**config.mk**
```make
export PLATFORM = asap7
export DESIGN_NAME = mem_arbiter_flat
export DESIGN_NICKNAME = d
export VERILOG_FILES = /design/src/rtl/mem_arbiter_if.sv /design/src/rtl/mem_arbiter.sv /design/src/flat_wrapper.sv
export SDC_FILE = /design/constraint.sdc
export NUM_CORES = 1
export LEC_CHECK = 0
export BUFFER_PORTS_ARGS = -buffer_cell BUFx4_ASAP7_75t_R
export CAP_MARGIN = 20
export CORE_MARGIN = 0.75
export CORE_UTILIZATION = 45
export CORNER = BC
export CTS_CLUSTER_DIAMETER = 40
export DETAILED_ROUTE_END_ITERATION = 8
export PLACE_DENSITY_LB_ADDON = 0.3
export SYNTH_ARGS = -nofsm -noshare
export SYNTH_HDL_FRONTEND = slang
export SYNTH_SLANG_ARGS = --single-unit
```
**constraint.sdc**
```tcl
# times in ps, capacitances in fF
create_clock -name clk -period 590 [get_ports clk]
set_input_delay 118 -clock clk [delete_from_list [all_inputs] [get_ports clk]]
set_output_delay 118 -clock clk [all_outputs]
set_load 5 [all_outputs]
```
**src/rtl/mem_arbiter_if.sv**
```systemverilog
// mem_arbiter_if: request, grant, read-return and memory bus signals shared
// between the CPU, the DMA engine, the arbiter and the memory decoder.
// The slave modport is the arbiter's view; master is the surrounding system.
interface mem_arbiter_if;
    logic        cpu_req;
    logic        cpu_we;
    logic [15:0] cpu_addr;
    logic [7:0]  cpu_wdata;
    logic        cpu_gnt;
    logic        cpu_rvalid;

    logic        dma_req;
    logic        dma_we;
    logic [15:0] dma_addr;
    logic [7:0]  dma_wdata;
    logic        dma_gnt;
    logic        dma_rvalid;

    logic [7:0]  rd_data;
    logic        mem_en;
    logic        mem_we;
    logic [15:0] mem_addr;
    logic [7:0]  mem_wdata;
    logic [7:0]  mem_rdata;
    logic [1:0]  owner;

    modport slave (
        input  cpu_req, cpu_we, cpu_addr, cpu_wdata,
        input  dma_req, dma_we, dma_addr, dma_wdata,
        input  mem_rdata,
        output cpu_gnt, cpu_rvalid, dma_gnt, dma_rvalid,
        output rd_data, mem_en, mem_we, mem_addr, mem_wdata, owner
    );

    modport master (
        output cpu_req, cpu_we, cpu_addr, cpu_wdata,
        output dma_req, dma_we, dma_addr, dma_wdata,
        output mem_rdata,
        input  cpu_gnt, cpu_rvalid, dma_gnt, dma_rvalid,
        input  rd_data, mem_en, mem_we, mem_addr, mem_wdata, owner
    );
endinterface

```
**src/rtl/mem_arbiter.sv**
```systemverilog
// mem_arbiter: shares the single synchronous memory port between the 6502
// core and the DMA engine. One access per cycle, registered onto the bus;
// read data is steered back by a tag recorded when the read was issued.
// Optional feature macro: ARB_TURNAROUND_EN inserts a dead TURN cycle on
// every owner switch; when undefined ownership switches directly.
module mem_arbiter #(
    parameter int unsigned MAX_BURST = 4
) (
    input logic           clk,
    input logic           reset,
    mem_arbiter_if.slave  bus
);

    localparam logic [7:0] BURST_MAX = 8'(MAX_BURST);

    typedef enum logic [3:0] {
        IDLE = 4'b0001,
        CPU  = 4'b0010,
        DMA  = 4'b0100,
        TURN = 4'b1000
    } state_t;

    state_t      state;
    state_t      next_state;
    logic [7:0]  burst_cnt;
    logic [7:0]  next_cnt;
    logic        pend_dma;
    logic        next_pend;
    logic        issue_cpu;
    logic        issue_dma;

    logic        cpu_gnt_q;
    logic        dma_gnt_q;
    logic        mem_we_q;
    logic [15:0] mem_addr_q;
    logic [7:0]  mem_wdata_q;
    logic        rd_pend;
    logic        rd_tag;

    // Decide who gets the bus next cycle; DMA has priority out of IDLE and
    // the burst limit only bites when the CPU is actually waiting.
    always_comb begin
        next_state = state;
        next_cnt   = burst_cnt;
        next_pend  = pend_dma;
        issue_cpu  = 1'b0;
        issue_dma  = 1'b0;
        unique case (state)
            IDLE: begin
                if (bus.dma_req) begin
                    next_state = DMA;
                    issue_dma  = 1'b1;
                    next_cnt   = 8'd1;
                end else if (bus.cpu_req) begin
                    next_state = CPU;
                    issue_cpu  = 1'b1;
                end
            end
            CPU: begin
                if (bus.dma_req) begin
`ifdef ARB_TURNAROUND_EN
                    next_state = TURN;
                    next_pend  = 1'b1;
`else
                    next_state = DMA;
                    issue_dma  = 1'b1;
                    next_cnt   = 8'd1;
`endif
                end else if (bus.cpu_req) begin
                    issue_cpu = 1'b1;
                end else begin
                    next_state = IDLE;
                end
            end
            DMA: begin
                if (bus.dma_req && !(burst_cnt == BURST_MAX && bus.cpu_req)) begin
                    issue_dma = 1'b1;
                    if (burst_cnt < BURST_MAX)
                        next_cnt = burst_cnt + 8'd1;
                end else begin
                    next_cnt = 8'd0;
                    if (bus.cpu_req) begin
`ifdef ARB_TURNAROUND_EN
                        next_state = TURN;
                        next_pend  = 1'b0;
`else
                        next_state = CPU;
                        issue_cpu  = 1'b1;
`endif
                    end else begin
                        next_state = IDLE;
                    end
                end
            end
            TURN: begin
                if (pend_dma) begin
                    if (bus.dma_req) begin
                        next_state = DMA;
                        issue_dma  = 1'b1;
                        next_cnt   = 8'd1;
                    end else begin
                        next_state = IDLE;
                    end
                end else begin
                    if (bus.cpu_req) begin
                        next_state = CPU;
                        issue_cpu  = 1'b1;
                    end else begin
                        next_state = IDLE;
                    end
                end
            end
            default: begin
                next_state = IDLE;
                next_cnt   = 8'd0;
            end
        endcase
    end

    // Register the state, the winning request onto the bus and the read tag.
    always_ff @(posedge clk) begin
        if (reset) begin
            state       <= IDLE;
            burst_cnt   <= 8'd0;
            pend_dma    <= 1'b0;
            cpu_gnt_q   <= 1'b0;
            dma_gnt_q   <= 1'b0;
            mem_we_q    <= 1'b0;
            mem_addr_q  <= 16'h0000;
            mem_wdata_q <= 8'h00;
            rd_pend     <= 1'b0;
            rd_tag      <= 1'b0;
        end else begin
            state     <= next_state;
            burst_cnt <= next_cnt;
            pend_dma  <= next_pend;
            cpu_gnt_q <= issue_cpu;
            dma_gnt_q <= issue_dma;
            if (issue_dma) begin
                mem_we_q    <= bus.dma_we;
                mem_addr_q  <= bus.dma_addr;
                mem_wdata_q <= bus.dma_wdata;
            end else if (issue_cpu) begin
                mem_we_q    <= bus.cpu_we;
                mem_addr_q  <= bus.cpu_addr;
                mem_wdata_q <= bus.cpu_wdata;
            end else begin
                mem_we_q    <= 1'b0;
            end
            rd_pend <= (cpu_gnt_q | dma_gnt_q) & ~mem_we_q;
            if ((cpu_gnt_q | dma_gnt_q) & ~mem_we_q)
                rd_tag <= dma_gnt_q;
        end
    end

    // Owner code follows the one-hot state directly.
    always_comb begin
        unique case (state)
            CPU:     bus.owner = 2'b01;
            DMA:     bus.owner = 2'b10;
            TURN:    bus.owner = 2'b11;
            default: bus.owner = 2'b00;
        endcase
    end

    assign bus.cpu_gnt    = cpu_gnt_q;
    assign bus.dma_gnt    = dma_gnt_q;
    assign bus.mem_en     = cpu_gnt_q | dma_gnt_q;
    assign bus.mem_we     = mem_we_q;
    assign bus.mem_addr   = mem_addr_q;
    assign bus.mem_wdata  = mem_wdata_q;
    assign bus.cpu_rvalid = rd_pend & ~rd_tag;
    assign bus.dma_rvalid = rd_pend & rd_tag;
    assign bus.rd_data    = rd_pend ? bus.mem_rdata : 8'h00;

endmodule

```
**src/flat_wrapper.sv**
```systemverilog
// flat-port wrapper written by rule: the top's interface ports become plain ports
module mem_arbiter_flat 
#(
    parameter int unsigned MAX_BURST = 4
)
  (clk, reset, bus_cpu_req, bus_cpu_we, bus_cpu_addr, bus_cpu_wdata, bus_dma_req, bus_dma_we, bus_dma_addr, bus_dma_wdata, bus_mem_rdata, bus_cpu_gnt, bus_cpu_rvalid, bus_dma_gnt, bus_dma_rvalid, bus_rd_data, bus_mem_en, bus_mem_we, bus_mem_addr, bus_mem_wdata, bus_owner);
  mem_arbiter_if bus_i ();
  input logic clk;
  input logic reset;
  input wire logic [$bits(bus_i.cpu_req)-1:0] bus_cpu_req;
  input wire logic [$bits(bus_i.cpu_we)-1:0] bus_cpu_we;
  input wire logic [$bits(bus_i.cpu_addr)-1:0] bus_cpu_addr;
  input wire logic [$bits(bus_i.cpu_wdata)-1:0] bus_cpu_wdata;
  input wire logic [$bits(bus_i.dma_req)-1:0] bus_dma_req;
  input wire logic [$bits(bus_i.dma_we)-1:0] bus_dma_we;
  input wire logic [$bits(bus_i.dma_addr)-1:0] bus_dma_addr;
  input wire logic [$bits(bus_i.dma_wdata)-1:0] bus_dma_wdata;
  input wire logic [$bits(bus_i.mem_rdata)-1:0] bus_mem_rdata;
  output wire logic [$bits(bus_i.cpu_gnt)-1:0] bus_cpu_gnt;
  output wire logic [$bits(bus_i.cpu_rvalid)-1:0] bus_cpu_rvalid;
  output wire logic [$bits(bus_i.dma_gnt)-1:0] bus_dma_gnt;
  output wire logic [$bits(bus_i.dma_rvalid)-1:0] bus_dma_rvalid;
  output wire logic [$bits(bus_i.rd_data)-1:0] bus_rd_data;
  output wire logic [$bits(bus_i.mem_en)-1:0] bus_mem_en;
  output wire logic [$bits(bus_i.mem_we)-1:0] bus_mem_we;
  output wire logic [$bits(bus_i.mem_addr)-1:0] bus_mem_addr;
  output wire logic [$bits(bus_i.mem_wdata)-1:0] bus_mem_wdata;
  output wire logic [$bits(bus_i.owner)-1:0] bus_owner;
  assign bus_i.cpu_req = bus_cpu_req;
  assign bus_i.cpu_we = bus_cpu_we;
  assign bus_i.cpu_addr = bus_cpu_addr;
  assign bus_i.cpu_wdata = bus_cpu_wdata;
  assign bus_i.dma_req = bus_dma_req;
  assign bus_i.dma_we = bus_dma_we;
  assign bus_i.dma_addr = bus_dma_addr;
  assign bus_i.dma_wdata = bus_dma_wdata;
  assign bus_i.mem_rdata = bus_mem_rdata;
  assign bus_cpu_gnt = bus_i.cpu_gnt;
  assign bus_cpu_rvalid = bus_i.cpu_rvalid;
  assign bus_dma_gnt = bus_i.dma_gnt;
  assign bus_dma_rvalid = bus_i.dma_rvalid;
  assign bus_rd_data = bus_i.rd_data;
  assign bus_mem_en = bus_i.mem_en;
  assign bus_mem_we = bus_i.mem_we;
  assign bus_mem_addr = bus_i.mem_addr;
  assign bus_mem_wdata = bus_i.mem_wdata;
  assign bus_owner = bus_i.owner;
  mem_arbiter #(.MAX_BURST(MAX_BURST)) u_core (.clk(clk), .reset(reset), .bus(bus_i));
endmodule
```
==> flow_metrics.py, run 1 <==
metrics = {
    "status": {
        "status": "finished, final reports clean",
    },
    "worst_setup_path": {
        "cp-end-kind": "register",
        "worstSetupStartpointType": "input port",
        "r2r_slack_ps": 299,
        "worstReg2RegEnd": "u_core.bus.mem_addr[10]$_SDFFE_PP0P_",
        "crit_fanout": 31,
        "r2r-start": "u_core.state[0]$_SDFFE_PP1P_",
        "crit_arrival_ps": 402,
        "cp_data_required_time_ps": 621,
        "rr_worst_depth": 5,
        "crit_type": "in2reg",
    },
    "hold_path": {
        "hold-path-cell-count": 1,
        "min_path_type": "reg2reg",
        "holdCritStartpoint": "u_core.bus.mem_we$_SDFF_PP0_",
        "min_to": "u_core.rd_pend$_SDFF_PP0_",
    },
    "die": {
        "fp.dieW_um": 11.13,
        "rows": 35,
        "dieArea_um2": 123.9,
        "die_h_um": 11.13,
        "initial_utilization": 0.4594,
        "coreArea_um2": 90.83,
        "io_pins": 102,
    },
    "cells_and_area": {
        "fin_cells": 518,
        "num-fill-cells": 497,
        "nets": 510,
        "final_layout_size_suffix_gt1_frac": 0.4063,
        "multi_input_area_um2": 25.70,
        "fin_util": 0.5742,
        "diodes": 0,
        "ff_latch_area_um2": 11.66,
        "area_delta_synth_final_pct": 24.98,
        "design_area_um2": 52.15,
    },
    "timing": {
        "slew_headroom": 0.5272,
        "fin_ws_ps": 219.1,
        "setup_violations": 0,
        "fmax_mhz": 2696,
        "hold_viol_final": 0,
        "worst_pin_slew_ps": 151.3,
        "fin_skew_ps": 3.552,
        "finalCriticalPeriod_ps": 370.9,
        "rsz0062_at_grt": "no",
        "drv_slew": 0,
        "fin_crit_sh": 0.6286,
        "holdWs_ps": 37.17,
        "setup_tns_ps": 0,
    },
    "clocking": {
        "root_buffer": "BUFx2",
        "clockBufferDepth": 2,
        "cts_setup_buffers": 0,
        "cts-resized-gates": 0,
        "clock_sinks": 40,
        "cts_hold_buf": 0,
        "clk_latency_ps": 40,
        "h-tree-depth": 2,
        "path_clk_slew_ps": 28,
        "cts-buffers-inserted": 5,
        "cts_tree": "built",
    },
    "placement": {
        "place_area_um2": 51.38,
        "dp_slack_ps": 180.0,
        "gp_congestion": 0.5481,
        "io_buffers": 101,
        "dp.cells": 510,
        "dp_hpwl_um": 730,
    },
    "power": {
        "leakagePower_nw": 34.45,
        "powerDensity_nw_per_um2": 6232,
        "finalPower_uw": 325.0,
        "vdd.ir_drop.worst_mv": 1.794,
    },
    "global_route": {
        "gr-total-overflow": 0,
        "grt.total_usage": 0.09986,
        "grt_max_degree": 50,
        "grt_pass1_wl_um": 1602,
        "grt_pass1_vias": 3550,
    },
    "drt": {
        "drc": 0,
        "vias": 3884,
        "viasPerCell": 7.498,
        "firstDrtPassIters": 4,
        "drt_iter0_markers": 120,
        "wl_um": 1018,
        "wl_per_cell_um": 1.965,
        "postRouteAntennaNets": 0,
    },
    "logic_synthesis": {
        "syn_inst": 373,
        "yosysTopAreaCellShare": 0.2795,
        "syn_area_per_cell_um2": 0.1119,
        "ys_seq_area_frac": 0.2795,
        "ys_types": 30,
        "synthTopCellsByArea": "DFFHQNx1, AND3x1, OA211x2",
        "syn-cell-area_um2": 41.73,
        "yosysWarnings": 1,
        "yosysTopAreaCell": "DFFHQNx1",
        "ys_ff_latch": 40,
        "synth_nets": 435,
    },
    "job": {
        "drv_cap": 0,
    },
}
## how the worst max path moves through the flow
stage           startpoint                                    to  depth (start not counted)
2_1_floorplan  bus_cpu_req  u_core.bus.mem_addr[10]$_SDFFE_PP0P_                          6
3_3_place_gp   bus_dma_req   u_core.bus.mem_addr[7]$_SDFFE_PP0P_                          6
3_5_place_dp   bus_dma_req  u_core.bus.mem_addr[10]$_SDFFE_PP0P_                          6
4_1_cts        bus_dma_req  u_core.bus.mem_addr[10]$_SDFFE_PP0P_                          6
5_1_grt        bus_dma_req  u_core.bus.mem_addr[10]$_SDFFE_PP0P_                          6
6_report       bus_dma_req  u_core.bus.mem_addr[10]$_SDFFE_PP0P_                          6
## synth_stat cells (all sizes together)
library cell  instances
AND3                105
DFFHQN               40
INV                  38
AND2                 34
BUF                  34
AO21                 28
OA211                26
OR5                  24
AOI21                 6
NAND2                 5
OA21                  5
OR3                   5
OR4                   5
NOR2                  4
AND4                  3
OAI21                 2
AND5                  1
AO221                 1
AO22                  1
AO31                  1
AO32                  1
AOI211                1
NAND3                 1
OA33                  1
XOR2                  1
## layer usage
| layer | GRT usage | vias up | wire length (um) |
|---|---|---|---|
| M1 | - | 1505 | - |
| M3 | 0.1978 | 321 | 485 |
| M5 | 0.04144 | 0 | 63 |
| M6 | 0 | 0 | 0 |
| M4 | 0.02714 | 76 | 110 |
| M2 | 0.2201 | 1982 | 357 |
| M7 | 0 | - | 0 |
## critical path, stage by stage
cell and delay, ps:
BUFx4 31, INVx1 66, AND4x1 35, OR4x2 60, NAND2x2 47, OA211x2 31
## kinds of logic (layout without fill, tap and decap cells)
kind of cell,count (synthesis),count (layout),share of synthesized area
xor gates and xnor gates,1,1,0.003843
buffers and inverters,72,147,0.1045
and+or+nand+nor,187,187,0.4235
AOI/OAI and AO/OA,73,73,0.1887
DFF,40,40,0.2795
## cells in the final DEF, fill, tap and decap left out, types with 2 or more instances in the layout
cell type and instances:
AND2x2 34, AND3x1 105, AND4x1 3, AO21x1 28, AOI21x1 6, BUFx2 5
BUFx4 101, DFFHQNx1 40, INVx1 38, INVx3 2, NAND2x1 4, NOR2x1 4
OA211x2 26, OA21x2 5, OAI21x1 2, OR3x1 4, OR4x1 4, OR5x1 24
## flip-flops by register name, indices dropped and copies added, names as in the netlist
name and cells:
u_core.bus.mem_addr 16, u_core.bus.cpu_gnt 1, u_core.bus.dma_gnt 1, u_core.bus.mem_wdata 8
u_core.state 3, u_core.burst_cnt 8, u_core.bus.mem_we 1, u_core.rd_pend 1
u_core.rd_tag 1
## layout make-up
cell class	instances	area share
well taps	70	0.03914
clock inverters	2	0.002796
repair buffers	102	0.2027
inverters	38	0.03187
clock buffers	5	0.006989
multi-input cells	261	0.4929
flip-flops and latches	40	0.2237
## power by group
group	internal, mW	leakage [nW]	switching (mW)	total [mW]
combinational	0.0781	27.7	0.0741	0.152
clock	0.0135	0.315	0.0355	0.0490
sequential	0.118	6.44	0.00545	0.124
total	0.210	34.4	0.115	0.325
Note: power is estimated with default switching activity, not from simulation.
==> run 2, diff against run 1 <==
==> constraint.sdc (replaced) <==
# times in ps, capacitances in fF
create_clock -name clk -period 330 [get_ports clk]
set_input_delay 66 -clock clk [delete_from_list [all_inputs] [get_ports clk]]
set_output_delay 66 -clock clk [all_outputs]
set_load 5 [all_outputs]
==> run 2 against run 1 <==
Net effect: critical endpoint is now u_core.bus.mem_addr[11]$_SDFFE_PP0P_; wire length about the same; cell count grew 0.97%; register-to-register slack got worse by 250 ps; count of clock-buffer cells in the layout up 2; die area unchanged.
==> flow_metrics.py, run 2 (synthesized netlist as in run 1, its figures left out) <==
metrics = {
    "worst_setup_path": {
        "startpoint": "u_core.state[0]$_SDFFE_PP1P_",
        "crit_arrival_ps": 312,
        "worstReg2RegEnd": "u_core.bus.mem_addr[11]$_SDFFE_PP0P_",
        "cp_data_required_time_ps": 362,
        "cp-end-kind": "register",
        "crit_fanout": 25,
        "r2r-start": "u_core.state[0]$_SDFFE_PP1P_",
        "crit_type": "reg2reg",
        "r2r_slack_ps": 50,
        "rr_worst_depth": 6,
        "worstSetupStartpointType": "register",
    },
    "placement": {
        "gp_congestion": 0.5540,
        "dp_hpwl_um": 748.7,
        "dp.cells": 515,
        "io_buffers": 101,
        "place_area_um2": 51.82,
    },
    "clocking": {
        "clockBufferDepth": 2,
        "root_buffer": "BUFx2",
        "h-tree-depth": 2,
        "path_clk_slew_ps": 28,
        "cts_hold_buf": 0,
        "cts-buffers-inserted": 5,
        "cts_tree": "built",
        "cts_setup_buffers": 0,
        "cts-resized-gates": 0,
        "clock_sinks": 40,
        "clk_latency_ps": 40,
    },
    "timing": {
        "fin_skew_ps": 3.342,
        "drv_slew": 0,
        "rsz0062_at_grt": "no",
        "finalCriticalPeriod_ps": 280.1,
        "hold_viol_final": 0,
        "holdWs_ps": 37.43,
        "worst_pin_slew_ps": 138.6,
        "fmax_mhz": 3571,
        "slew_headroom": 0.5667,
        "fin_crit_sh": 0.8487,
        "setup_violations": 0,
        "setup_tns_ps": 0,
    },
    "die": {
        "coreArea_um2": 90.83,
        "rows": 35,
        "io_pins": 102,
        "fp.dieW_um": 11.13,
        "dieArea_um2": 123.9,
        "die_h_um": 11.13,
        "initial_utilization": 0.4594,
    },
    "global_route": {
        "grt_pass1_wl_um": 1643,
        "grt.total_usage": 0.1002,
        "use_m3": 0.2084,
        "grt_util_m2": 0.2130,
        "grtUsagem4": 0.02943,
        "gr-total-overflow": 0,
        "grt_max_degree": 39,
        "grt_pass1_vias": 3693,
        "grt_busiest_layer": "M2",
    },
    "drt": {
        "viasPerCell": 7.394,
        "firstDrtPassIters": 4,
        "drt_iter0_markers": 69,
        "drc": 0,
        "wl_um": 1019,
        "vias": 3867,
        "wl_per_cell_um": 1.948,
        "postRouteAntennaNets": 0,
    },
    "hold_path": {
        "holdCritStartpoint": "reset",
        "min_to": "u_core.burst_cnt[1]$_SDFFE_PP0P_",
        "min_path_type": "in2reg",
        "hold-path-cell-count": 2,
    },
    "power": {
        "powerDensity_nw_per_um2": 11410,
        "leakagePower_nw": 34.88,
        "vdd.ir_drop.worst_mv": 3.422,
    },
    "cells_and_area": {
        "multi_input_area_um2": 25.70,
        "diodes": 0,
        "num-fill-cells": 514,
        "fin_cells": 523,
        "final_common_cell": "AND3x1",
        "final_layout_size_suffix_gt1_frac": 0.4128,
        "layout_common_cells": "AND3x1, BUFx4, DFFHQNx1, INVx1, AND2x2",
        "nets": 514,
        "area_delta_synth_final_pct": 25.96,
        "ff_latch_area_um2": 11.66,
        "design_area_um2": 52.56,
        "largest_reg_flops": 16,
    },
    "job": {
        "drv_cap": 0,
    },
    "status": {
        "status": "finished, final reports clean",
    },
}
run 2: per-stage QoR:
stage | setup WS [ps] | util | power [mW]
after detailed placement | 28.08 | 0.5705 | 0.4967
after global routing | 42.68 | 0.5787 | 0.6150
after CTS | 56.44 | 0.5787 | 0.5990
after global placement | 31.64 | 0.5705 | 0.4941
after floorplan | 102.0 | - | 0.4249
final | 49.93 | 0.5787 | 0.5995
run 2: critical path, cell delays in order (launching register included):
cell	delay, ps
DFFHQNx1	55
INVx1	15
OR3x2	40
INVx1	18
OA33x2	55
NAND2x2	47
OA211x2	31
run 2: area by class of cell:
cell class / instances / share of cell area
multi-input cells: 261 / 0.4890
flip-flops and latches: 40 / 0.2219
repair buffers: 106 / 0.2044
well taps: 70 / 0.03883
inverters: 38 / 0.03162
clock buffers: 7 / 0.01276
clock inverters: 1 / 0.001387
run 2: metal layers:
layer	share of wire	routed length, um	up-vias
M6	0	0	0
M2	0.35	352	2013
M4	0.11	107	80
M5	0.060	61	0
M1	-	-	1514
M3	0.49	498	260
M7	0	0	-
run 2: worst max path at each step:
stage          slack [ps]  cells after the start                              endpoint
3_3_place_gp           32                      6   u_core.bus.mem_addr[5]$_SDFFE_PP0P_
2_1_floorplan         102                      6  u_core.bus.mem_addr[10]$_SDFFE_PP0P_
4_1_cts                56                      4                          bus_owner[1]
6_report               50                      6  u_core.bus.mem_addr[11]$_SDFFE_PP0P_
5_1_grt                43                      6  u_core.bus.mem_addr[11]$_SDFFE_PP0P_
3_5_place_dp           28                      6   u_core.bus.mem_addr[3]$_SDFFE_PP0P_
run 2: power breakdown:
group	switching (mW)	internal [mW]	leakage (nW)	total (mW)
combinational	0.132	0.137	27.9	0.269
clock	0.0627	0.0466	0.538	0.109
sequential	0.00974	0.212	6.44	0.221
